==> src/rtl/regfile_wb_ctrl_pkg.sv <==
`default_nettype none
// ============================================================================
// Module  : regfile_wb_ctrl_pkg
// Purpose : Shared widths and the write-back record used by the register-file
//           write-back controller and its load FIFO.
// Contents: REG_ADDR_W - register address width
//           XLEN       - register data width
//           wb_rec_t   - one pending register write {rd, data}
// Revision: 1.0 - initial release
// ============================================================================
package regfile_wb_ctrl_pkg;

   localparam int REG_ADDR_W = 5;
   localparam int XLEN       = 32;

   typedef struct packed {
      logic [REG_ADDR_W-1:0] rd;
      logic [XLEN-1:0]       data;
   } wb_rec_t;

endpackage
`default_nettype wire

==> src/rtl/regfile_wb_ctrl_wb_fifo.sv <==
`default_nettype none
// ============================================================================
// Module  : wb_fifo
// Purpose : Small synchronous FIFO holding pending write-back records.
//           DEPTH must be a power of two (2 or 4) so the pointers wrap
//           naturally modulo DEPTH.
// Ports   : clk, rst              - clock, asynchronous active-high reset
//           push, push_data       - write an entry (ignored when full)
//           pop, pop_data         - remove the head entry (ignored when empty);
//                                   pop_data always shows the current head
//           full, empty, count    - occupancy status
// Revision: 1.0 - initial release
// ============================================================================
module wb_fifo #(
   parameter int  DEPTH = 2,
   parameter type T     = logic [31:0]
) (
   input  logic                    clk,
   input  logic                    rst,
   input  logic                    push,
   input  T                        push_data,
   input  logic                    pop,
   output T                        pop_data,
   output logic                    full,
   output logic                    empty,
   output logic [$clog2(DEPTH):0]  count
);

   localparam int                 c_PTR_W = $clog2(DEPTH);
   localparam logic [c_PTR_W:0]   c_FULL  = (c_PTR_W + 1)'(DEPTH);

   T                    r_mem [DEPTH];
   logic [c_PTR_W-1:0]  r_wr_ptr;
   logic [c_PTR_W-1:0]  r_rd_ptr;
   logic [c_PTR_W:0]    r_count;

   logic                w_do_push;
   logic                w_do_pop;

   assign full      = (r_count == c_FULL);
   assign empty     = (r_count == '0);
   assign count     = r_count;
   assign pop_data  = r_mem[r_rd_ptr];
   assign w_do_push = push && !full;
   assign w_do_pop  = pop && !empty;

   always_ff @(posedge clk or posedge rst) begin
      if (rst) begin
         r_wr_ptr <= '0;
         r_rd_ptr <= '0;
         r_count  <= '0;
      end else begin
         if (w_do_push) r_wr_ptr <= r_wr_ptr + 1'b1;
         if (w_do_pop)  r_rd_ptr <= r_rd_ptr + 1'b1;
         // Simultaneous push and pop leaves the occupancy unchanged.
         case ({w_do_push, w_do_pop})
            2'b10:   r_count <= r_count + 1'b1;
            2'b01:   r_count <= r_count - 1'b1;
            default: r_count <= r_count;
         endcase
      end
   end

   // Storage needs no reset: clearing the pointers discards every entry.
   always_ff @(posedge clk) begin
      if (w_do_push) r_mem[r_wr_ptr] <= push_data;
   end

endmodule
`default_nettype wire

==> src/rtl/regfile_wb_ctrl.sv <==
`default_nettype none
// ============================================================================
// Module  : regfile_wb_ctrl
// Purpose : Register-file write-back controller. Arbitrates the ALU and the
//           load unit onto a single registered write port and keeps a
//           per-register pending-write scoreboard.
// Ports   : clk, rst                     - clock, async active-high reset
//           alu_valid/ready, alu_rd/data - ALU write-back handshake
//           ld_valid/ready, ld_rd/data   - load write-back handshake
//           iss_valid, iss_rd            - issued instruction destination
//           we, waddr, wdata             - registered register-file write port
//           busy                         - pending-write bit per register
//           ld_cnt                       - load FIFO occupancy
// Revision: 1.0 - initial release
// ============================================================================
module regfile_wb_ctrl
   import regfile_wb_ctrl_pkg::*;
#(
   parameter int LD_DEPTH = 2
) (
   input  logic                    clk,
   input  logic                    rst,
   input  logic                    alu_valid,
   output logic                    alu_ready,
   input  logic [REG_ADDR_W-1:0]   alu_rd,
   input  logic [XLEN-1:0]         alu_data,
   input  logic                    ld_valid,
   output logic                    ld_ready,
   input  logic [REG_ADDR_W-1:0]   ld_rd,
   input  logic [XLEN-1:0]         ld_data,
   input  logic                    iss_valid,
   input  logic [REG_ADDR_W-1:0]   iss_rd,
   output logic                    we,
   output logic [REG_ADDR_W-1:0]   waddr,
   output logic [XLEN-1:0]         wdata,
   output logic [(1<<REG_ADDR_W)-1:0] busy,
   output logic [2:0]              ld_cnt
);

   localparam int c_CNT_W = $clog2(LD_DEPTH) + 1;

   logic                          w_fifo_full;
   logic                          w_fifo_empty;
   logic [c_CNT_W-1:0]            w_fifo_cnt;
   wb_rec_t                       w_ld_rec;
   wb_rec_t                       w_head;
   logic                          w_ld_push;
   logic                          w_alu_fire;
   wb_rec_t                       w_commit;
   logic                          w_commit_vld;
   logic                          w_we_next;
   logic [(1<<REG_ADDR_W)-1:0]    w_busy_next;

   logic                          r_we;
   logic [REG_ADDR_W-1:0]         r_waddr;
   logic [XLEN-1:0]               r_wdata;
   logic [(1<<REG_ADDR_W)-1:0]    r_busy;

   // Readiness depends only on state and reset, never on the valids.
   // The ALU waits until every pending load has drained, so the FIFO head
   // and an ALU result can never compete for the same commit slot.
   assign ld_ready   = !rst && !w_fifo_full;
   assign alu_ready  = !rst && w_fifo_empty;
   assign w_ld_push  = ld_valid && ld_ready;
   assign w_alu_fire = alu_valid && alu_ready;
   assign w_ld_rec.rd   = ld_rd;
   assign w_ld_rec.data = ld_data;

   wb_fifo #(
      .DEPTH (LD_DEPTH),
      .T     (wb_rec_t)
   ) u_ld_fifo (
      .clk       (clk),
      .rst       (rst),
      .push      (w_ld_push),
      .push_data (w_ld_rec),
      .pop       (!w_fifo_empty),
      .pop_data  (w_head),
      .full      (w_fifo_full),
      .empty     (w_fifo_empty),
      .count     (w_fifo_cnt)
   );

   assign ld_cnt = 3'(w_fifo_cnt);

   // One commit per cycle: FIFO head first, otherwise an accepted ALU result.
   always_comb begin
      w_commit.rd   = alu_rd;
      w_commit.data = alu_data;
      w_commit_vld  = w_alu_fire;
      if (!w_fifo_empty) begin
         w_commit     = w_head;
         w_commit_vld = 1'b1;
      end
   end

   // Writes to x0 are consumed but never reach the register file.
   assign w_we_next = w_commit_vld && (w_commit.rd != '0);

   // Clear first, then set, so an issue racing a retire keeps the bit set.
   always_comb begin
      w_busy_next = r_busy;
      if (w_we_next) w_busy_next[w_commit.rd] = 1'b0;
      if (iss_valid && (iss_rd != '0)) w_busy_next[iss_rd] = 1'b1;
      w_busy_next[0] = 1'b0;
   end

   always_ff @(posedge clk or posedge rst) begin
      if (rst) begin
         r_we    <= 1'b0;
         r_waddr <= '0;
         r_wdata <= '0;
         r_busy  <= '0;
      end else begin
         r_we   <= w_we_next;
         r_busy <= w_busy_next;
         if (w_we_next) begin
            r_waddr <= w_commit.rd;
            r_wdata <= w_commit.data;
         end
      end
   end

   assign we    = r_we;
   assign waddr = r_waddr;
   assign wdata = r_wdata;
   assign busy  = r_busy;

endmodule
`default_nettype wire

==> config.mk <==
export PLATFORM = ihp-sg13g2
export DESIGN_NAME = regfile_wb_ctrl
export DESIGN_NICKNAME = d
export VERILOG_FILES = /design/src/rtl/regfile_wb_ctrl_pkg.sv /design/src/rtl/regfile_wb_ctrl_wb_fifo.sv /design/src/rtl/regfile_wb_ctrl.sv
export SDC_FILE = /design/constraint.sdc
export NUM_CORES = 1
export LEC_CHECK = 0
export ABC_AREA = 1
export BUFFER_PORTS_ARGS = -buffer_cell sg13g2_buf_2
export CAP_MARGIN = 20
export CELL_PAD_IN_SITES_DETAIL_PLACEMENT = 0
export CELL_PAD_IN_SITES_GLOBAL_PLACEMENT = 1
export CORE_MARGIN = 30
export CORE_UTILIZATION = 43
export CTS_CLUSTER_DIAMETER = 60
export DETAILED_ROUTE_END_ITERATION = 12
export HOLD_SLACK_MARGIN = 0.02
export PLACE_DENSITY = 0.86
export SLEW_MARGIN = 20
export SYNTH_ARGS = -nofsm -noshare
export SYNTH_HDL_FRONTEND = slang
export SYNTH_SLANG_ARGS = --single-unit
==> constraint.sdc <==
create_clock -name clk -period 2.4 [get_ports clk]
set_input_delay 0.12 -clock clk [delete_from_list [all_inputs] [get_ports clk]]
set_output_delay 0.12 -clock clk [all_outputs]
set_load 0.01 [all_outputs]
==> ihp-sg13g2_excerpts/config.mk <==
# From ihp-sg13g2/config.mk (excerpt)
# The design's config.mk overrides what is set with ?=.
export DONT_USE_CELLS += \
sg13g2_lgcp_1 \
sg13g2_sighold \
sg13g2_slgcp_1 \
sg13g2_dfrbp_2
export IO_PLACER_V ?= Metal2
export IO_PLACER_H ?= Metal3
export MIN_ROUTING_LAYER    ?= Metal2
export MAX_ROUTING_LAYER    ?= Metal5
==> ihp-sg13g2_excerpts/tech.lef <==
# From ihp-sg13g2/lef/sg13g2_tech.lef (excerpt)
LAYER Metal1
  TYPE ROUTING ;
  DIRECTION HORIZONTAL ;
  PITCH 0.42 ;
  WIDTH 0.16 ;
END Metal1
LAYER Metal2
  TYPE ROUTING ;
  DIRECTION VERTICAL ;
  PITCH 0.48 ;
  WIDTH 0.20 ;
END Metal2
LAYER Metal3
  TYPE ROUTING ;
  DIRECTION HORIZONTAL ;
  PITCH 0.42 ;
  WIDTH 0.20 ;
END Metal3
LAYER Metal4
  TYPE ROUTING ;
  DIRECTION VERTICAL ;
  PITCH 0.48 ;
  WIDTH 0.20 ;
END Metal4
LAYER Metal5
  TYPE ROUTING ;
  DIRECTION HORIZONTAL ;
  PITCH 0.42 ;
  WIDTH 0.20 ;
END Metal5
# From ihp-sg13g2/lef/sg13g2_stdcell.lef (excerpt)
SITE CoreSite
  CLASS CORE ;
  SIZE 0.48 BY 3.78 ;
END CoreSite
==> ihp-sg13g2_excerpts/setRC.tcl <==
# From ihp-sg13g2/setRC.tcl (excerpt)
# Resistance in kohm and capacitance in pF, per um of wire. Final timing uses extracted values instead.
set_layer_rc -layer Metal2 -resistance 2.53519E-03 -capacitance 1.69121E-04
set_layer_rc -layer Metal3 -resistance 1.54329E-03 -capacitance 1.82832E-04
set_layer_rc -layer Metal4 -resistance 6.31424E-04 -capacitance 1.66454E-04
set_layer_rc -layer Metal5 -resistance 6.84051E-04 -capacitance 8.57431E-05
set_wire_rc -signal -resistance 2.07259E-03 -capacitance 1.73072E-04
set_wire_rc -clock -resistance 2.48603E-03 -capacitance 1.44812E-04
==> ihp-sg13g2_excerpts/cells.lib <==
/* Parts of the Liberty data used for synthesis and timing (excerpt, values as in the source).
   Cells: for some kinds of gate, the type with the most total area after synthesis (run 1). It also
   covers part of the worst setup path after layout (run 1). Some of that path's arcs have their
   delay table, in full. The other tables are samples, cut to their first index points. Other cells,
   attributes and tables are omitted. */
/* ihp-sg13g2/lib/sg13g2_stdcell_typ_1p20V_25C.lib */
library (sg13g2_stdcell_typ_1p20V_25C) {
  delay_model : table_lookup;
  capacitive_load_unit (1,pf);
  leakage_power_unit : "1pW";
  time_unit : "1ns";
  voltage_unit : "1V";
  nom_temperature : 25;
  nom_voltage : 1.2;
  operating_conditions (sg13g2_stdcell_typ_1p20V_25C) {
    process : 1;
    temperature : 25;
    voltage : 1.2;
  }
  lu_table_template (TIMING_DELAY_7x7ds1) {
    variable_1 : input_net_transition;
    variable_2 : total_output_net_capacitance;
  }
  power_lut_template (passive_POWER_7x1ds1) {
    variable_1 : input_transition_time;
  }
  cell (sg13g2_buf_1) {
    area : 7.2576;
    pin (X) {
      direction : "output";
      function : "A";
      max_capacitance : 0.3;
      timing () {
        related_pin : "A";
        timing_sense : positive_unate;
        timing_type : combinational;
        cell_rise (TIMING_DELAY_7x7ds1) {
          index_1 ("0.0186, 0.0966, 0.174, 0.3294, 0.6408, 1.263, 2.5074");
          index_2 ("0.001, 0.0234, 0.039, 0.0648, 0.108, 0.18, 0.3");
          values ( \
            "0.0497009, 0.115315, 0.158891, 0.230819, 0.350969, 0.551218, 0.884669", \
            "0.0829743, 0.149228, 0.192875, 0.26469, 0.385024, 0.585176, 0.91895", \
            "0.103788, 0.170779, 0.214343, 0.286279, 0.406452, 0.606907, 0.940268", \
            "0.132908, 0.202704, 0.246186, 0.317797, 0.437829, 0.63809, 0.971759", \
            "0.172056, 0.249008, 0.292117, 0.363637, 0.483223, 0.683356, 1.01661", \
            "0.224761, 0.315172, 0.358203, 0.429152, 0.5489, 0.747993, 1.08054", \
            "0.295565, 0.406667, 0.45348, 0.525325, 0.64542, 0.845755, 1.1786" \
          );
        }
      }
    }
    pin (A) {
      direction : "input";
      capacitance : 0.00226339;
      rise_capacitance : 0.00229273;
      fall_capacitance : 0.00223405;
    }
  }
  cell (sg13g2_dfrbpq_1) {
    area : 48.9888;
    cell_leakage_power : 510.516;
    pin (Q) {
      direction : "output";
      function : "IQ";
      max_capacitance : 0.3;
    }
    pin (CLK) {
      direction : "input";
      capacitance : 0.00276968;
      rise_capacitance : 0.00296935;
      fall_capacitance : 0.00253673;
      internal_power () {
        rise_power (passive_POWER_7x1ds1) {
          index_1 ("0.0186, 0.0966");
          values ( \
            "0.0110468, 0.0106605" \
          );
        }
      }
    }
    pin (D) {
      direction : "input";
      capacitance : 0.00141962;
      rise_capacitance : 0.00140953;
      fall_capacitance : 0.00142972;
    }
    pin (RESET_B) {
      direction : "input";
      capacitance : 0.00508666;
      rise_capacitance : 0.00509659;
      fall_capacitance : 0.00507838;
    }
    ff (IQ,IQN) {
      clear : "RESET_B'";
      clocked_on : "CLK";
      next_state : "D";
    }
  }
  cell (sg13g2_nand2_1) {
    area : 7.2576;
    cell_leakage_power : 81.2456;
    pin (Y) {
      direction : "output";
      function : "!(A*B)";
      max_capacitance : 0.3;
    }
    pin (A) {
      direction : "input";
      capacitance : 0.00288593;
      rise_capacitance : 0.00292764;
      fall_capacitance : 0.00284422;
    }
    pin (B) {
      direction : "input";
      capacitance : 0.00297812;
      rise_capacitance : 0.00309603;
      fall_capacitance : 0.0028602;
    }
  }
  cell (sg13g2_nand3_1) {
    area : 9.072;
    pin (Y) {
      direction : "output";
      function : "!(A*B*C)";
      max_capacitance : 0.3;
      timing () {
        related_pin : "A";
        timing_sense : negative_unate;
        timing_type : combinational;
        cell_fall (TIMING_DELAY_7x7ds1) {
          index_1 ("0.0186, 0.0966, 0.174, 0.3294, 0.6408, 1.263, 2.5074");
          index_2 ("0.001, 0.0234, 0.039, 0.0648, 0.108, 0.18, 0.3");
          values ( \
            "0.0439296, 0.180243, 0.273306, 0.426913, 0.684112, 1.11264, 1.82685", \
            "0.0694206, 0.217081, 0.310674, 0.464647, 0.722055, 1.15111, 1.86538", \
            "0.0856332, 0.252329, 0.347774, 0.502035, 0.759518, 1.18809, 1.90242", \
            "0.108146, 0.311207, 0.416124, 0.575859, 0.834069, 1.2623, 1.97746", \
            "0.140848, 0.401689, 0.527262, 0.708536, 0.98259, 1.41476, 2.12781", \
            "0.187646, 0.531913, 0.692326, 0.915855, 1.23504, 1.70455, 2.43509", \
            "0.254861, 0.712685, 0.926169, 1.21319, 1.61689, 2.17871, 2.99382" \
          );
        }
      }
    }
    pin (A) {
      direction : "input";
      capacitance : 0.00287977;
      rise_capacitance : 0.00291574;
      fall_capacitance : 0.0028438;
    }
    pin (B) {
      direction : "input";
      capacitance : 0.00300949;
      rise_capacitance : 0.00311491;
      fall_capacitance : 0.00290407;
    }
    pin (C) {
      direction : "input";
      capacitance : 0.00297917;
      rise_capacitance : 0.00310025;
      fall_capacitance : 0.00285809;
    }
  }
  cell (sg13g2_nor2b_2) {
    area : 12.7008;
    pin (Y) {
      direction : "output";
      function : "!(A+!B_N)";
      max_capacitance : 0.6;
      timing () {
        related_pin : "A";
        timing_sense : negative_unate;
        timing_type : combinational;
        cell_rise (TIMING_DELAY_7x7ds1) {
          index_1 ("0.0186, 0.0966, 0.174, 0.3294, 0.6408, 1.263, 2.5074");
          index_2 ("0.001, 0.0468, 0.078, 0.1296, 0.216, 0.36, 0.6");
          values ( \
            "0.0307219, 0.166918, 0.257092, 0.405377, 0.653767, 1.06762, 1.75655", \
            "0.0513053, 0.202243, 0.292557, 0.441398, 0.690123, 1.10406, 1.79484", \
            "0.0617032, 0.235822, 0.327424, 0.476224, 0.724669, 1.13937, 1.82792", \
            "0.0761514, 0.293664, 0.394833, 0.548381, 0.797729, 1.21153, 1.90119", \
            "0.0947806, 0.380969, 0.505954, 0.681406, 0.944173, 1.36145, 2.05083", \
            "0.118572, 0.500238, 0.662401, 0.883606, 1.19224, 1.64553, 2.34493", \
            "0.148311, 0.654464, 0.874507, 1.16672, 1.56439, 2.11179, 2.89584" \
          );
        }
      }
    }
    pin (A) {
      direction : "input";
      capacitance : 0.00567165;
      rise_capacitance : 0.00582798;
      fall_capacitance : 0.00551533;
    }
    pin (B_N) {
      direction : "input";
      capacitance : 0.00268047;
      rise_capacitance : 0.00272502;
      fall_capacitance : 0.00263592;
    }
  }
  cell (sg13g2_o21ai_1) {
    area : 9.072;
    cell_leakage_power : 126.64;
    pin (Y) {
      direction : "output";
      function : "!((A1+A2)*B1)";
      max_capacitance : 0.3;
    }
    pin (A1) {
      direction : "input";
      capacitance : 0.00337155;
      rise_capacitance : 0.00346418;
      fall_capacitance : 0.00327892;
    }
    pin (A2) {
      direction : "input";
      capacitance : 0.0033406;
      rise_capacitance : 0.00352754;
      fall_capacitance : 0.00315366;
    }
    pin (B1) {
      direction : "input";
      capacitance : 0.00320963;
      rise_capacitance : 0.00329962;
      fall_capacitance : 0.00311964;
    }
  }
}
## Word level (Yosys, flattened, before mapping)

Memory sizes are Yosys's and may differ from the RTL's.
Cells that the tools add are included.

| word-level totals | value |
|---|---|
| input bits | 84 |
| output and inout port bits | 75 |
| bits in writable memories | 74 |
| logic and storage cells | 49 |
| memories | 1 |
| flip-flop bits (word level) | 73 |

| operators by class | value |
|---|---|
| order comparisons | 4 |
| reduce and logical (&&, ||, !) cells | 16 |
| equal/unequal tests | 3 |
| mux-type cells | 11 |
| add/sub/neg operators | 4 |
| bitwise gates (word level) | 3 |

Memories:

| memory | depth | bits a word | rd ports | clocked after memory_dff | write ports | line | source |
|---|---|---|---|---|---|---|---|
| u_ld_fifo.r_mem | 2 | 37 | 1 | 0 | 1 | regfile_wb_ctrl_wb_fifo.sv:32 | `T r_mem [DEPTH];` |

Operators by type and width:

| cell | number |
|---|---|
| $mux 32 | 2 |
| $mux 37 | 1 |
| $and 32x32->32 | 1 |
| $not 32->32 | 1 |
| $or 32x32->32 | 1 |
| $lt 5x6->1 const B | 2 |
| $demux 1 s5 | 2 |
| $ge 5x1->1 const B | 2 |
| $reduce_bool 5->1 | 2 |
| $logic_and 1x1->1 | 9 |
| $mux 1 | 5 |
| $eq 2x2->1 const B | 2 |
| $pmux 2 s2 | 1 |
| $logic_not 1->1 | 3 |
| $add 1x1->1 const B | 2 |
| $add 2x1->2 const B | 1 |
| $eq 2x1->1 const B | 1 |
| $logic_not 2->1 | 1 |
| $reduce_bool 2->1 | 1 |
| $sub 2x1->2 const B | 1 |

## Logic depth before layout (Yosys ltp)

Gate-level depths: netlist (run 1).

| depth | value |
|---|---|
| depth in word-level cells | 11 |
| mapped depth | 15 |
| mapped depth without buffers | 11 |

## Hierarchy

Synthesis (run 1) repeated with hierarchy kept, for this count alone.

| unflattened totals | value |
|---|---|
| cell total of the unflattened synthesis | 809 |
| area total of the unflattened synthesis | 13,482.8 um2 |

By module, submodules not included:

| module | seq. area each (um2) | instances | area each (um2) | cells an instance |
|---|---|---|---|---|
| wb_fifo | 3,821.1 | 1 | 7,061.6 | 399 |
| regfile_wb_ctrl | 3,380.2 | 1 | 6,421.2 | 410 |

## Least setup slack after synthesis (run 1)

OpenSTA, ideal clock, no wires.

| path | value |
|---|---|
| path type | input to register |
| from | input port rst |
| to | register r_busy[10] (netlist: busy[10]) |
| path buffers | 1 |
| stages | 8 |
| slack | 252 ps |
| data arrival time | 2,029 ps |
| setup time | 119 ps |
| cells stage by stage | inv_1 a21o_1 buf_2 nand2_1 nor2_2 nand2_1 nand2_1 nand2_1 |

| on the way | value |
|---|---|
| cells in the longest elaborated chain, start to end | 8 |

RTL lines:

| what | line | source |
|---|---|---|
| start: declaration | regfile_wb_ctrl.sv:22 | `input logic rst,` |
| $logic_not 1->1 (no line) * | n/a |  |
| $logic_and 1x1->1 * | regfile_wb_ctrl.sv:63 | `assign alu_ready = !rst && w_fifo_empty;` |
| $logic_and 1x1->1 * | regfile_wb_ctrl.sv:65 | `assign w_alu_fire = alu_valid && alu_ready;` |
| $mux 1 * | regfile_wb_ctrl.sv:91 | `if (!w_fifo_empty) begin` |
| $logic_and 1x1->1 * | regfile_wb_ctrl.sv:98 | `assign w_we_next = w_commit_vld && (w_commit.rd != '0);` |
| $mux 32 * | regfile_wb_ctrl.sv:103 | `if (w_we_next) w_busy_next[w_commit.rd] = 1'b0;` |
| $or 32x32->32 (no line) | n/a |  |
| $mux 32 * | regfile_wb_ctrl.sv:104 | `if (iss_valid && (iss_rd != '0)) w_busy_next[iss_rd] = 1'b1;` |
| via w_busy_next[10] | regfile_wb_ctrl.sv:52 | `logic [(1<<REG_ADDR_W)-1:0] w_busy_next;` |
| end signal: assignment | regfile_wb_ctrl.sv:116 | `r_busy <= w_busy_next;` |
| end: declaration | regfile_wb_ctrl.sv:57 | `logic [(1<<REG_ADDR_W)-1:0] r_busy;` |

The timed path passes the listed nets; every way through them passes the cells marked *.
A chain may end at the register's enable or synchronous reset.

## Worst setup path in the final report (run 1)

| path | value |
|---|---|
| from | register u_ld_fifo.r_count[1] (netlist: u_ld_fifo.count[1]) |
| to | register r_wdata[27] (netlist: wdata[27]) |

| on the way | value |
|---|---|
| cells in the longest elaborated chain, start to end | 5 |
| elaborated cells on any way between the ends | 7 |
| classes of those cells | mux (2); reduce/logical (5) |

RTL lines:

| what | line | source |
|---|---|---|
| start: declaration | regfile_wb_ctrl_wb_fifo.sv:35 | `logic [c_PTR_W:0] r_count;` |
| start signal: assignment | regfile_wb_ctrl_wb_fifo.sv:57 | `2'b10: r_count <= r_count + 1'b1;` |
| start signal: assignment | regfile_wb_ctrl_wb_fifo.sv:58 | `2'b01: r_count <= r_count - 1'b1;` |
| start signal: assignment | regfile_wb_ctrl_wb_fifo.sv:59 | `default: r_count <= r_count;` |
| $logic_not 2->1 * | regfile_wb_ctrl_wb_fifo.sv:41 | `assign empty = (r_count == '0);` |
| parallel branches: the longest is 4 deep, another holds $mux 37 | n/a |  |
| end signal: assignment | regfile_wb_ctrl.sv:119 | `r_wdata <= w_commit.data;` |
| end: declaration | regfile_wb_ctrl.sv:56 | `logic [XLEN-1:0] r_wdata;` |

Mark *: on every way between the ends.

## Use of the excerpt's cells after synthesis (run 1)

Instances and area:

| library cell | number | area of all instances (um2) |
|---|---|---|
| dfrbpq_1 | 147 | 7,201.4 |
| nand2_1 | 268 | 1,945.0 |
| o21ai_1 | 107 | 970.7 |
| nand3_1 | 38 | 344.7 |
| buf_1 | 35 | 254.0 |
| nor2b_2 | 1 | 12.7 |
| other types (19) | 232 | 2,050.3 |
| total | 828 | 12,778.8 |

## Worst setup path after layout (run 1), arc by arc

With extracted wires. A load is pins plus wire; the timer also models wire resistance, so a delay can differ from the table's value at that load.

| launch | value |
|---|---|
| path type | register to register |
| launch clock arrival | 0.3688 ns |

Arc by arc:

| library cell | timing arc | edges | input wire delay (ns) | slew at the input (ns) | fanout | load capacitance (pF) | cell delay (ns) |
|---|---|---|---|---|---|---|---|
| dfrbpq_1 | CLK -> Q | rise -> rise | 0.0000 | 0.0245 | 5 | 0.0288 | 0.2393 |
| inv_4 | A -> Y | rise -> fall | 0.0001 | 0.1223 | 2 | 0.0103 | 0.0441 |
| nand2_2 | B -> Y | fall -> rise | 0.0000 | 0.0300 | 6 | 0.0224 | 0.0601 |
| buf_1 | A -> X | rise -> rise | 0.0003 | 0.0582 | 6 | 0.0333 | 0.1603 |
| nand3_1 | A -> Y | rise -> fall | 0.0001 | 0.1414 | 1 | 0.0087 | 0.1334 |
| nand2_2 | A -> Y | fall -> rise | 0.0001 | 0.1089 | 3 | 0.0162 | 0.0716 |
| nand2_2 | B -> Y | rise -> fall | 0.0001 | 0.0568 | 2 | 0.0104 | 0.0668 |
| nor2b_2 | A -> Y | fall -> rise | 0.0001 | 0.0476 | 4 | 0.0202 | 0.0977 |
| nand2_2 | A -> Y | rise -> fall | 0.0002 | 0.1009 | 7 | 0.0290 | 0.1241 |
| nand2_2 | A -> Y | fall -> rise | 0.0005 | 0.1070 | 6 | 0.0280 | 0.0949 |
| buf_2 | A -> X | rise -> rise | 0.0006 | 0.0813 | 8 | 0.0482 | 0.1587 |
| buf_1 | A -> X | rise -> rise | 0.0007 | 0.1050 | 8 | 0.0335 | 0.1794 |
| nand2_1 | A -> Y | rise -> fall | 0.0003 | 0.1422 | 1 | 0.0073 | 0.0961 |
| nand2_1 | A -> Y | fall -> rise | 0.0001 | 0.0716 | 1 | 0.0025 | 0.0422 |

| end of the path | value |
|---|---|
| data arrival time | 1.9409 ns |
| required time | 2.6501 ns |
| slack | 0.7092 ns |

==> results.toml, run 1 <==
[run_status]
status = "finished with violations"
violations = "fanout limit"

[clocking]
root_buffer = "buf_8"
clkSinkCount = 147
clk_pin_slew_worst_paths_ns = 0.02
cts_buffer_depth = 3
numCtsBuffers = 49
tritoncts = "built"
htreeDepth = 5
worstSkewPairLatency_ns = 0.37

[grt]
grt_start_max_net_pins = 17
grt_pass1_vias = 6642
grtUsageTotal = 0.0721
grt_use_metal4 = 0
grt_pass1_wl_mm = 44.4
grt_overflow = 0
gr-usage-metal3 = 0.120
antenna_found_initial = 0
metal2_usage = 0.174
busiest_layer = "Metal2"

[power_and_ir_drop]
power.switching_mw = 2.14
p_comb_frac = 0.183
switching_share = 0.226
seq_power_share = 0.516
pwr_density_cell_mw_per_mm2 = 548
power.share.clock = 0.301
p_leak_nw = 863
cell_internal_pwr_mw = 7.34
peakVddDrop_uv = 40200

[floorplanning]
die_h_um = 232
tap_cells = 0
start_util = 0.437
num_rows = 45
ioPinCount = 159
die_x_um = 232
coreArea_mm2 = 0.0292
dieArea_mm2 = 0.0540

[critical_path]
end_kind = "flip-flop"
path_class = "reg -> reg"
rr_startpoint = "u_ld_fifo.count[1]"
cp_data_arrival_time_ns = 1.94
worstSetupStartpointType = "flip-flop"
worstPathMaxFanout = 8
critPathRequiredTime_ns = 2.65
startpoint = "u_ld_fifo.count[1]"

[synthesis]
synth_top_area_frac = 0.564
ys_ff_latch = 147
syn_area_mm2 = 0.0128
avgSynthCellArea_um2 = 15.4
synth_flop_cell = "dfrbpq_1"
ys_seq_area_frac = 0.564
ys_warn_count = 1
synth_most_common_cell = "nand2_1"
synth.distinct_cells = 25
synth_area_leader_cell = "dfrbpq_1"
yosys-top-cells-area = "dfrbpq_1 (56%), nand2_1 (15%), o21ai_1 (7.6%), nand3_1 (2.7%), a21oi_1 (2.4%)"
synthCells = 828
synth_common_cells = "nand2_1 (268), dfrbpq_1 (147), o21ai_1 (107), inv_1 (49), nor2_1 (41)"

[sta]
drv_fanout = 1
setup_viol = 0
finalCritPeriodShare = 0.704
fin_worst_skew_ns = 0.00573
hold_violations = 0
worstMarginPinSlew_ns = 0.401
slew_headroom = 0.840
period_minus_slack_ns = 1.69
fmax_mhz = 591
slew_viol_final = 0
finalWorstSetupSlack_ns = 0.709
fin_tns_setup_ns = 0
rsz0062_at_grt = "no"

[layout]
area_growth_pct = 35.2
layout-drive-gt1-share = 0.205
fin_cells = 1199
nets = 1272
insertedDiodeCount = 0

[routing]
routed-via-count = 6160
postRouteWirelength_mm = 28.9
wl_per_cell_um = 24.1
dr.pass1.iters = 4
drt_first_iter_violations = 185
vias_per_cell = 5.14
postRouteAntennaNets = 0
drc = 0

[placement]
io_buffers = 156
hpwlAfterDp_mm = 23.0
place_inst = 1082
place.gp.congestion = 0.520
post-place-ws_ns = 0.700

[hold_path]
hold_class = "in -> reg"
min_from = "alu_data[17]"

[job]
drv_cap = 0
==> per-layer routing <==
| metal | share of wire | routed length [um] | vias to the layer above |
|---|---|---|---|
| Metal1 | - | - | 3409 |
| Metal2 | 0.54 | 15600 | 2695 |
| Metal3 | 0.45 | 13000 | 56 |
| Metal4 | 0.012 | 341 | 0 |
| Metal5 | 0 | 0 | - |
==> cell usage in the layout (no fill, tap or decap), types with 34 or more instances in the layout <==
master / n
a21oi_1: 34
buf_1: 71
buf_2: 157
dfrbpq_1: 147
dlygate4sd3_1: 55
inv_1: 62
nand2_1: 268
nand3_1: 38
nor2_1: 41
o21ai_1: 107
tiehi: 74
==> flip-flops by register name, summed over array words and instances, names as in the netlist <==
signal,count
busy,31
u_ld_fifo.count,2
u_ld_fifo.r_mem,74
u_ld_fifo.r_rd_ptr,1
u_ld_fifo.r_wr_ptr,1
waddr,5
wdata,32
we,1
==> power groups by stage <==
| stage | combinational (mW) | sequential (mW) | clock, mW |
|---|---|---|---|
| after detailed placement | 1.70 | 4.91 | 0 |
| after CTS | 1.77 | 4.89 | 2.88 |
| final | 1.74 | 4.89 | 2.85 |
| after global placement | 1.67 | 4.90 | 0 |
| after global routing | 1.98 | 4.95 | 3.00 |
| after floorplan | 1.02 | 4.90 | 0 |
==> through the flow <==
| step | instance area, um2 | util | total power, mW | hold WS [ns] |
|---|---|---|---|---|
| 6_report | 17300 | 0.591 | 9.47 | 0.0297 |
| 5_1_grt | 17300 | 0.591 | 9.93 | 0.0250 |
| 4_1_cts | 17300 | 0.591 | 9.54 | 0.0204 |
| 3_5_place_dp | 14800 | 0.506 | 6.62 | 0.278 |
| 3_3_place_gp | 14800 | 0.506 | 6.57 | 0.275 |
| 2_1_floorplan | 13300 | - | 5.92 | 0.230 |
==> path summary, 6_finish.rpt <==
kind / to / slack, ns / cells after the start
min reg2reg: busy[20] / 0.28 / 2
min in group asynchronous: u_ld_fifo.r_rd_ptr / 0.13 / 2
max in group asynchronous: wdata[8] / 1.24 / 7
max: wdata[27] / 0.71 / 13
min: wdata[17] / 0.03 / 5
max reg2reg: wdata[27] / 0.71 / 13
==> kinds of logic (layout without fill, tap and decap cells) <==
family | after synthesis | count (layout) | synth area share
compound gates | 146 | 146 | 0.105
xor+xnor | 2 | 2 | 0.00227
buf+inv | 101 | 398 | 0.0599
flops | 147 | 147 | 0.564
other cells | 2 | 76 | 0.00114
simple gates | 430 | 430 | 0.268
==> worst max-delay path, stage by stage (launching register included) <==
cell and delay (ns):
dfrbpq_1 0.24, inv_4 0.04, nand2_2 0.06, buf_1 0.16, nand3_1 0.13, nand2_2 0.07
nand2_2 0.07, nor2b_2 0.10, nand2_2 0.12, nand2_2 0.09, buf_2 0.16, buf_1 0.18
nand2_1 0.10, nand2_1 0.04
==> area by class of cell <==
| type | instances | area, um2 |
|---|---|---|
| flip-flops and latches | 147 | 7200 |
| multi-input cells | 578 | 4800 |
| inverters | 53 | 310 |
| repair buffers | 283 | 2840 |
| clock buffers | 49 | 1500 |
| tie cells | 76 | 552 |
| clock inverters | 13 | 70.8 |
| fillers | 1596 | 12000 |
==> timing repair <==
action / CTS / global route
hold endpoints to repair: 96 / 0
setup buffers: 0 / 0
resized for setup: 0 / 0
hold buffers: 55 / 0
setup endpoints to repair: 0 / 0
Note: power is estimated with default switching activity, not from simulation.
==> run 2: changes to the inputs <==
==> constraint.sdc (replaced) <==
create_clock -name clk -period 1.6 [get_ports clk]
set_input_delay 0.08 -clock clk [delete_from_list [all_inputs] [get_ports clk]]
set_output_delay 0.08 -clock clk [all_outputs]
set_load 0.01 [all_outputs]
==> run 2 against run 1 <==
The run still ends with fanout limit unresolved. Via count increased by 4.1%. Routed wire length rose by 2.1%. Clock-buffer cell count is the same. Critical endpoint is now wdata[20]. Largest cell class unchanged.
==> results.toml, run 2 (same netlist as run 1, synthesis figures left out) <==
[run_status]
status = "finished with violations"
violations = "fanout limit"

[placement]
io_buffers = 156
place.gp.congestion = 0.528
place_area_mm2 = 0.0149
hpwlAfterDp_mm = 22.8
post-place-ws_ns = 0.149

[floorplanning]
die_h_um = 232
dieArea_mm2 = 0.0540
ioPinCount = 159
start_util = 0.437
tap_cells = 0
die_x_um = 232
num_rows = 45
coreArea_mm2 = 0.0292

[routing]
postRouteAntennaNets = 0
routed-via-count = 6412
vias_per_cell = 5.23
postRouteWirelength_mm = 29.5
dr.pass1.iters = 4
drt_first_iter_violations = 246
wl_per_cell_um = 24.1
drc = 0

[grt]
antenna_found_initial = 0
grt_pass1_wl_mm = 45.2
grt_start_max_net_pins = 17
grtUsageTotal = 0.0730
grt_overflow = 0
grt_pass1_vias = 6804

[clocking]
postCtsSetupBuffers = 0
cts_buffer_depth = 3
tritoncts = "built"
numCtsBuffers = 49
clkSinkCount = 147
root_buffer = "buf_8"
cts_resized = 0
hold_buffers = 75
htreeDepth = 5
clk_pin_slew_worst_paths_ns = 0.03
worstSkewPairLatency_ns = 0.37

[sta]
slew_viol_final = 0
finalCritPeriodShare = 0.912
hold_violations = 0
slew_headroom = 0.819
period_minus_slack_ns = 1.46
drv_fanout = 1
rsz0062_at_grt = "no"
fin_worst_skew_ns = 0.00784
fmax_mhz = 685
fin_tns_setup_ns = 0
finalWorstSetupSlack_ns = 0.140
setup_viol = 0
worstMarginPinSlew_ns = 0.454

[layout]
final_cell_mix = "nand2_1 (268), buf_2 (162), dfrbpq_1 (147), o21ai_1 (107), dlygate4sd3_1 (75)"
nets = 1298
multi_input_area_mm2 = 0.00480
insertedDiodeCount = 0
largest_reg_flops = 74
final_common_cell = "nand2_1"
postLayoutCellArea_mm2 = 0.0177
area_growth_pct = 38.5
regArea_mm2 = 0.00720
layout-drive-gt1-share = 0.208
nFillCells = 1535
regMostFlops = "u_ld_fifo.r_mem"

[power_and_ir_drop]
power.switching_mw = 3.24
seq_power_share = 0.513
total_power_mw = 14.3
cell_internal_pwr_mw = 11.0
power.share.clock = 0.300
peakVddDrop_uv = 25400
p_leak_nw = 853
switching_share = 0.227
p_comb_frac = 0.186
pwr_density_cell_mw_per_mm2 = 808

[critical_path]
cp_data_arrival_time_ns = 1.71
critPathRequiredTime_ns = 1.85
end_kind = "flip-flop"
path_class = "reg -> reg"
worstSetupStartpointType = "flip-flop"
worstPathMaxFanout = 8
startpoint = "u_ld_fifo.count[1]"
rr_startpoint = "u_ld_fifo.count[1]"

[hold_path]
hold_class = "in -> reg"
min_from = "alu_data[28]"

[job]
drv_cap = 0
## run 2: cell types whose count changed in the layout (fill, tap and decap cells not counted)
cell	delta
dlygate4sd3_1	+20
buf_4	+1
buf_1	-2
inv_1	-1
buf_2	+5
buf_8	+2
inv_2	+1
## run 2: per-layer routing
layer / wire length [um] / GRT usage / share of wire / vias to the layer above
Metal1: - / - / - / 3465
Metal4: 607 / 0.00112 / 0.021 / 0
Metal2: 15900 / 0.180 / 0.54 / 2857
Metal3: 13000 / 0.118 / 0.44 / 90
Metal5: 0 / 0 / 0 / -
## run 2: metrics by stage
| step | instances | hold slack, ns | utilization |
|---|---|---|---|
| floorplan | 902 | 0.190 | - |
| detailed placement | 1088 | 0.277 | 0.510 |
| global placement | 1088 | 0.273 | 0.510 |
| global route | 1225 | 0.0312 | 0.605 |
| finish | 1225 | 0.0253 | 0.605 |
| CTS | 1225 | 0.0289 | 0.605 |
## run 2: path summary, 6_finish.rpt
check	to	slack (ns)	depth (start not counted)
max	wdata[20]	0.14	10
min	wdata[28]	0.03	5
max reg2reg	wdata[20]	0.14	10
min reg2reg	wdata[12]	0.28	2
max in group asynchronous	wdata[11]	0.37	6
min in group asynchronous	u_ld_fifo.r_rd_ptr	0.37	3
## run 2: final cells by class
class                           instances  share of cell area
Sequential cell                       147               0.407
Multi-Input combinational cell        578               0.271
Timing Repair Buffer                  309               0.184
Clock buffer                           49              0.0850
Tie cell                               76              0.0312
Inverter                               53              0.0176
Clock inverter                         13             0.00400
## run 2: worst max-delay path, stage by stage, from the launching register on
cell,delay (ns)
dfrbpq_1,0.24
inv_4,0.04
nand2_2,0.09
buf_1,0.16
buf_1,0.19
buf_1,0.18
buf_1,0.17
nor2_1,0.06
a21oi_1,0.08
nand3_1,0.10
nand2_1,0.05
## run 2: power by group through the flow
| stage | logic [mW] | registers, mW | clock network [mW] |
|---|---|---|---|
| global route | 3.01 | 7.45 | 4.52 |
| floorplan | 1.54 | 7.34 | 0 |
| detailed placement | 2.56 | 7.37 | 0 |
| CTS | 2.70 | 7.34 | 4.33 |
| finish | 2.66 | 7.33 | 4.29 |
| global placement | 2.51 | 7.35 | 0 |
==> run 3: changes to the inputs <==
--- a/config.mk
+++ b/config.mk
@@ -16,6 +16,7 @@
 export DETAILED_ROUTE_END_ITERATION = 12
 export HOLD_SLACK_MARGIN = 0.02
 export PLACE_DENSITY = 0.86
+export REMOVE_ABC_BUFFERS = 1
 export SLEW_MARGIN = 20
 export SYNTH_ARGS = -nofsm -noshare
 export SYNTH_HDL_FRONTEND = slang
==> constraint.sdc (replaced) <==
create_clock -name clk -period 1.45 [get_ports clk]
set_input_delay 0.2175 -clock clk [delete_from_list [all_inputs] [get_ports clk]]
set_output_delay 0.2175 -clock clk [all_outputs]
set_load 0.01 [all_outputs]
==> run 3 against run 2 <==
The run still ends with fanout limit unresolved. Combinational power is 7% higher. Clock power increased by 9.8%. Non-clock buffer count is 56 lower. Core utilization fell by 3.4 points. Power grew 9.5%. Global-route usage down 0.051 points. First-iteration DRC count is 13% lower. Sequential power up 11%. Die area unchanged. Clock-buffer cell count did not move. Via count decreased by 4.9%.
==> results.toml, run 3 (same netlist as run 1, synthesis figures left out) <==
[routing]
postRouteAntennaNets = 0
routed-via-count = 6095
wl_per_cell_um = 25.1
dr.pass1.iters = 4
vias_per_cell = 5.21
drt_first_iter_violations = 214
postRouteWirelength_mm = 29.4
drc = 0

[power_and_ir_drop]
cell_internal_pwr_mw = 12.1
switching_share = 0.226
p_comb_frac = 0.181
peakVddDrop_uv = 10900
seq_power_share = 0.517
total_power_mw = 15.6
pwr_density_cell_mw_per_mm2 = 938
power.switching_mw = 3.53
p_leak_nw = 883
power.share.clock = 0.301

[run_status]
violations = "fanout limit"
status = "finished with violations"

[sta]
fin_worst_skew_ns = 0.00433
drv_fanout = 1
worstMarginPinSlew_ns = 0.432
finalWorstSetupSlack_ns = 0.0877
period_minus_slack_ns = 1.36
rsz0062_at_grt = "yes"
slew_headroom = 0.828
fmax_mhz = 734
setup_viol = 0
hold_violations = 0
slew_viol_final = 0
fin_tns_setup_ns = 0
finalCritPeriodShare = 0.940

[critical_path]
path_cells = "inv_4 -> nand2_2 -> buf_1 -> buf_4 -> nor2_1 -> buf_2"
rr_endpoint = "wdata[19]"
startpoint = "u_ld_fifo.count[0]"
r2r_setup_slack_ns = 0.11
path_buf_inv = 4
path_class = "reg -> out"
cp_top_family = "buffers and inverters"
end_kind = "primary output"
cp_slowest_cell = "dfrbpq_1"
cp.depth = 6
rr_startpoint = "u_ld_fifo.count[0]"
worstPathMaxFanout = 8
reg2reg_depth = 12
crit_end = "alu_ready"
max_stage_delay_ns = 0.22
critPathRequiredTime_ns = 1.23
worstSetupStartpointType = "flip-flop"
cp_data_arrival_time_ns = 1.14

[grt]
grt_pass1_wl_mm = 44.5
grt_start_max_net_pins = 17
grtUsageTotal = 0.0725
grt_overflow = 0
grt_pass1_vias = 6452
antenna_found_initial = 0

[clocking]
numCtsBuffers = 49
worstSkewPairLatency_ns = 0.37
tritoncts = "built"
clk_pin_slew_worst_paths_ns = 0.02
htreeDepth = 5
clkSinkCount = 147
root_buffer = "buf_8"
cts_buffer_depth = 3

[floorplanning]
num_rows = 45
start_util = 0.437
tap_cells = 0
coreArea_mm2 = 0.0292
die_x_um = 232
die_h_um = 232
dieArea_mm2 = 0.0540
ioPinCount = 159

[layout]
regMostFlops = "u_ld_fifo.r_mem"
layout-drive-gt1-share = 0.227
largest_reg_flops = 74
final_cell_mix = "nand2_1 (268), buf_2 (169), dfrbpq_1 (146), o21ai_1 (107)"
area_growth_pct = 30.6
insertedDiodeCount = 0
nFillCells = 1651
multi_input_area_mm2 = 0.00480
nets = 1242
final_common_cell = "nand2_1"
regArea_mm2 = 0.00720

[placement]
place.gp.congestion = 0.534
io_buffers = 156
post-place-ws_ns = 0.0620
hpwlAfterDp_mm = 23.5

[job]
drv_cap = 0

[hold_path]
hold_class = "in -> reg"
-- run 3: changes by cell type in the layout (fill, tap and decap cells not counted) --
cell,before,now
buf_4,1,3
buf_2,162,169
buf_1,69,74
inv_1,61,62
dlygate4sd3_1,75,4
dfrbpq_1,147,146
buf_8,35,36
inv_2,1,0
dfrbpq_2,0,1
-- run 3: metrics by stage --
step	std cells	util	cell area [um2]	hold WS (ns)
after floorplan	854	-	12900	0.266
after global placement	1102	0.513	15000	0.275
after detailed placement	1102	0.513	15000	0.277
after CTS	1165	0.568	16600	0.0213
after global routing	1169	0.571	16700	0.0208
final	1169	0.571	16700	0.0416
-- run 3: how the worst min path moves through the flow --
stage                                       from                     end  slack (ns)  cells past startpoint
final                                ld_data[23]  u_ld_fifo.r_mem[0][23]        0.04                      3
after global placement    u_ld_fifo.r_mem[1][26]  u_ld_fifo.r_mem[1][26]        0.27                      2
after floorplan            u_ld_fifo.r_mem[1][0]   u_ld_fifo.r_mem[1][0]        0.27                      2
after CTS                             ld_data[1]   u_ld_fifo.r_mem[0][1]        0.02                      3
after detailed placement                busy[13]                busy[13]        0.28                      2
after global routing                 ld_data[23]  u_ld_fifo.r_mem[0][23]        0.02                      3
-- run 3: repair_timing --
item / CTS / global route
endpoints found under the hold margin: 1 / 3
hold buffers: 1 / 3
setup endpoints to repair: 0 / 28
resized for setup: 0 / 7
setup buffers: 0 / 1
-- run 3: area by class of cell --
| cell class | count | share of cell area |
|---|---|---|
| clock buffer | 49 | 0.0901 |
| timing repair buffer | 253 | 0.135 |
| tie | 76 | 0.0331 |
| multi-input combinational | 578 | 0.287 |
| sequential | 147 | 0.432 |
| inverter | 53 | 0.0186 |
| clock inverter | 13 | 0.00424 |
-- run 3: worst min-delay path, stage by stage --
cell	delay (ns)
buf_2	0.06
inv_1	0.04
o21ai_1	0.06
-- run 3: power groups by stage --
stage | clock network (mW) | logic, mW | registers [mW]
3_5_place_dp | 0 | 2.85 | 8.14
4_1_cts | 4.76 | 2.86 | 8.11
3_3_place_gp | 0 | 2.79 | 8.11
5_1_grt | 4.95 | 3.23 | 8.22
2_1_floorplan | 0 | 1.51 | 8.22
6_report | 4.71 | 2.84 | 8.10
-- run 3: layer usage --
layer	wire, um	GRT usage
Metal5	14	0
Metal4	599	0.000562
Metal3	13000	0.117
Metal2	15700	0.178
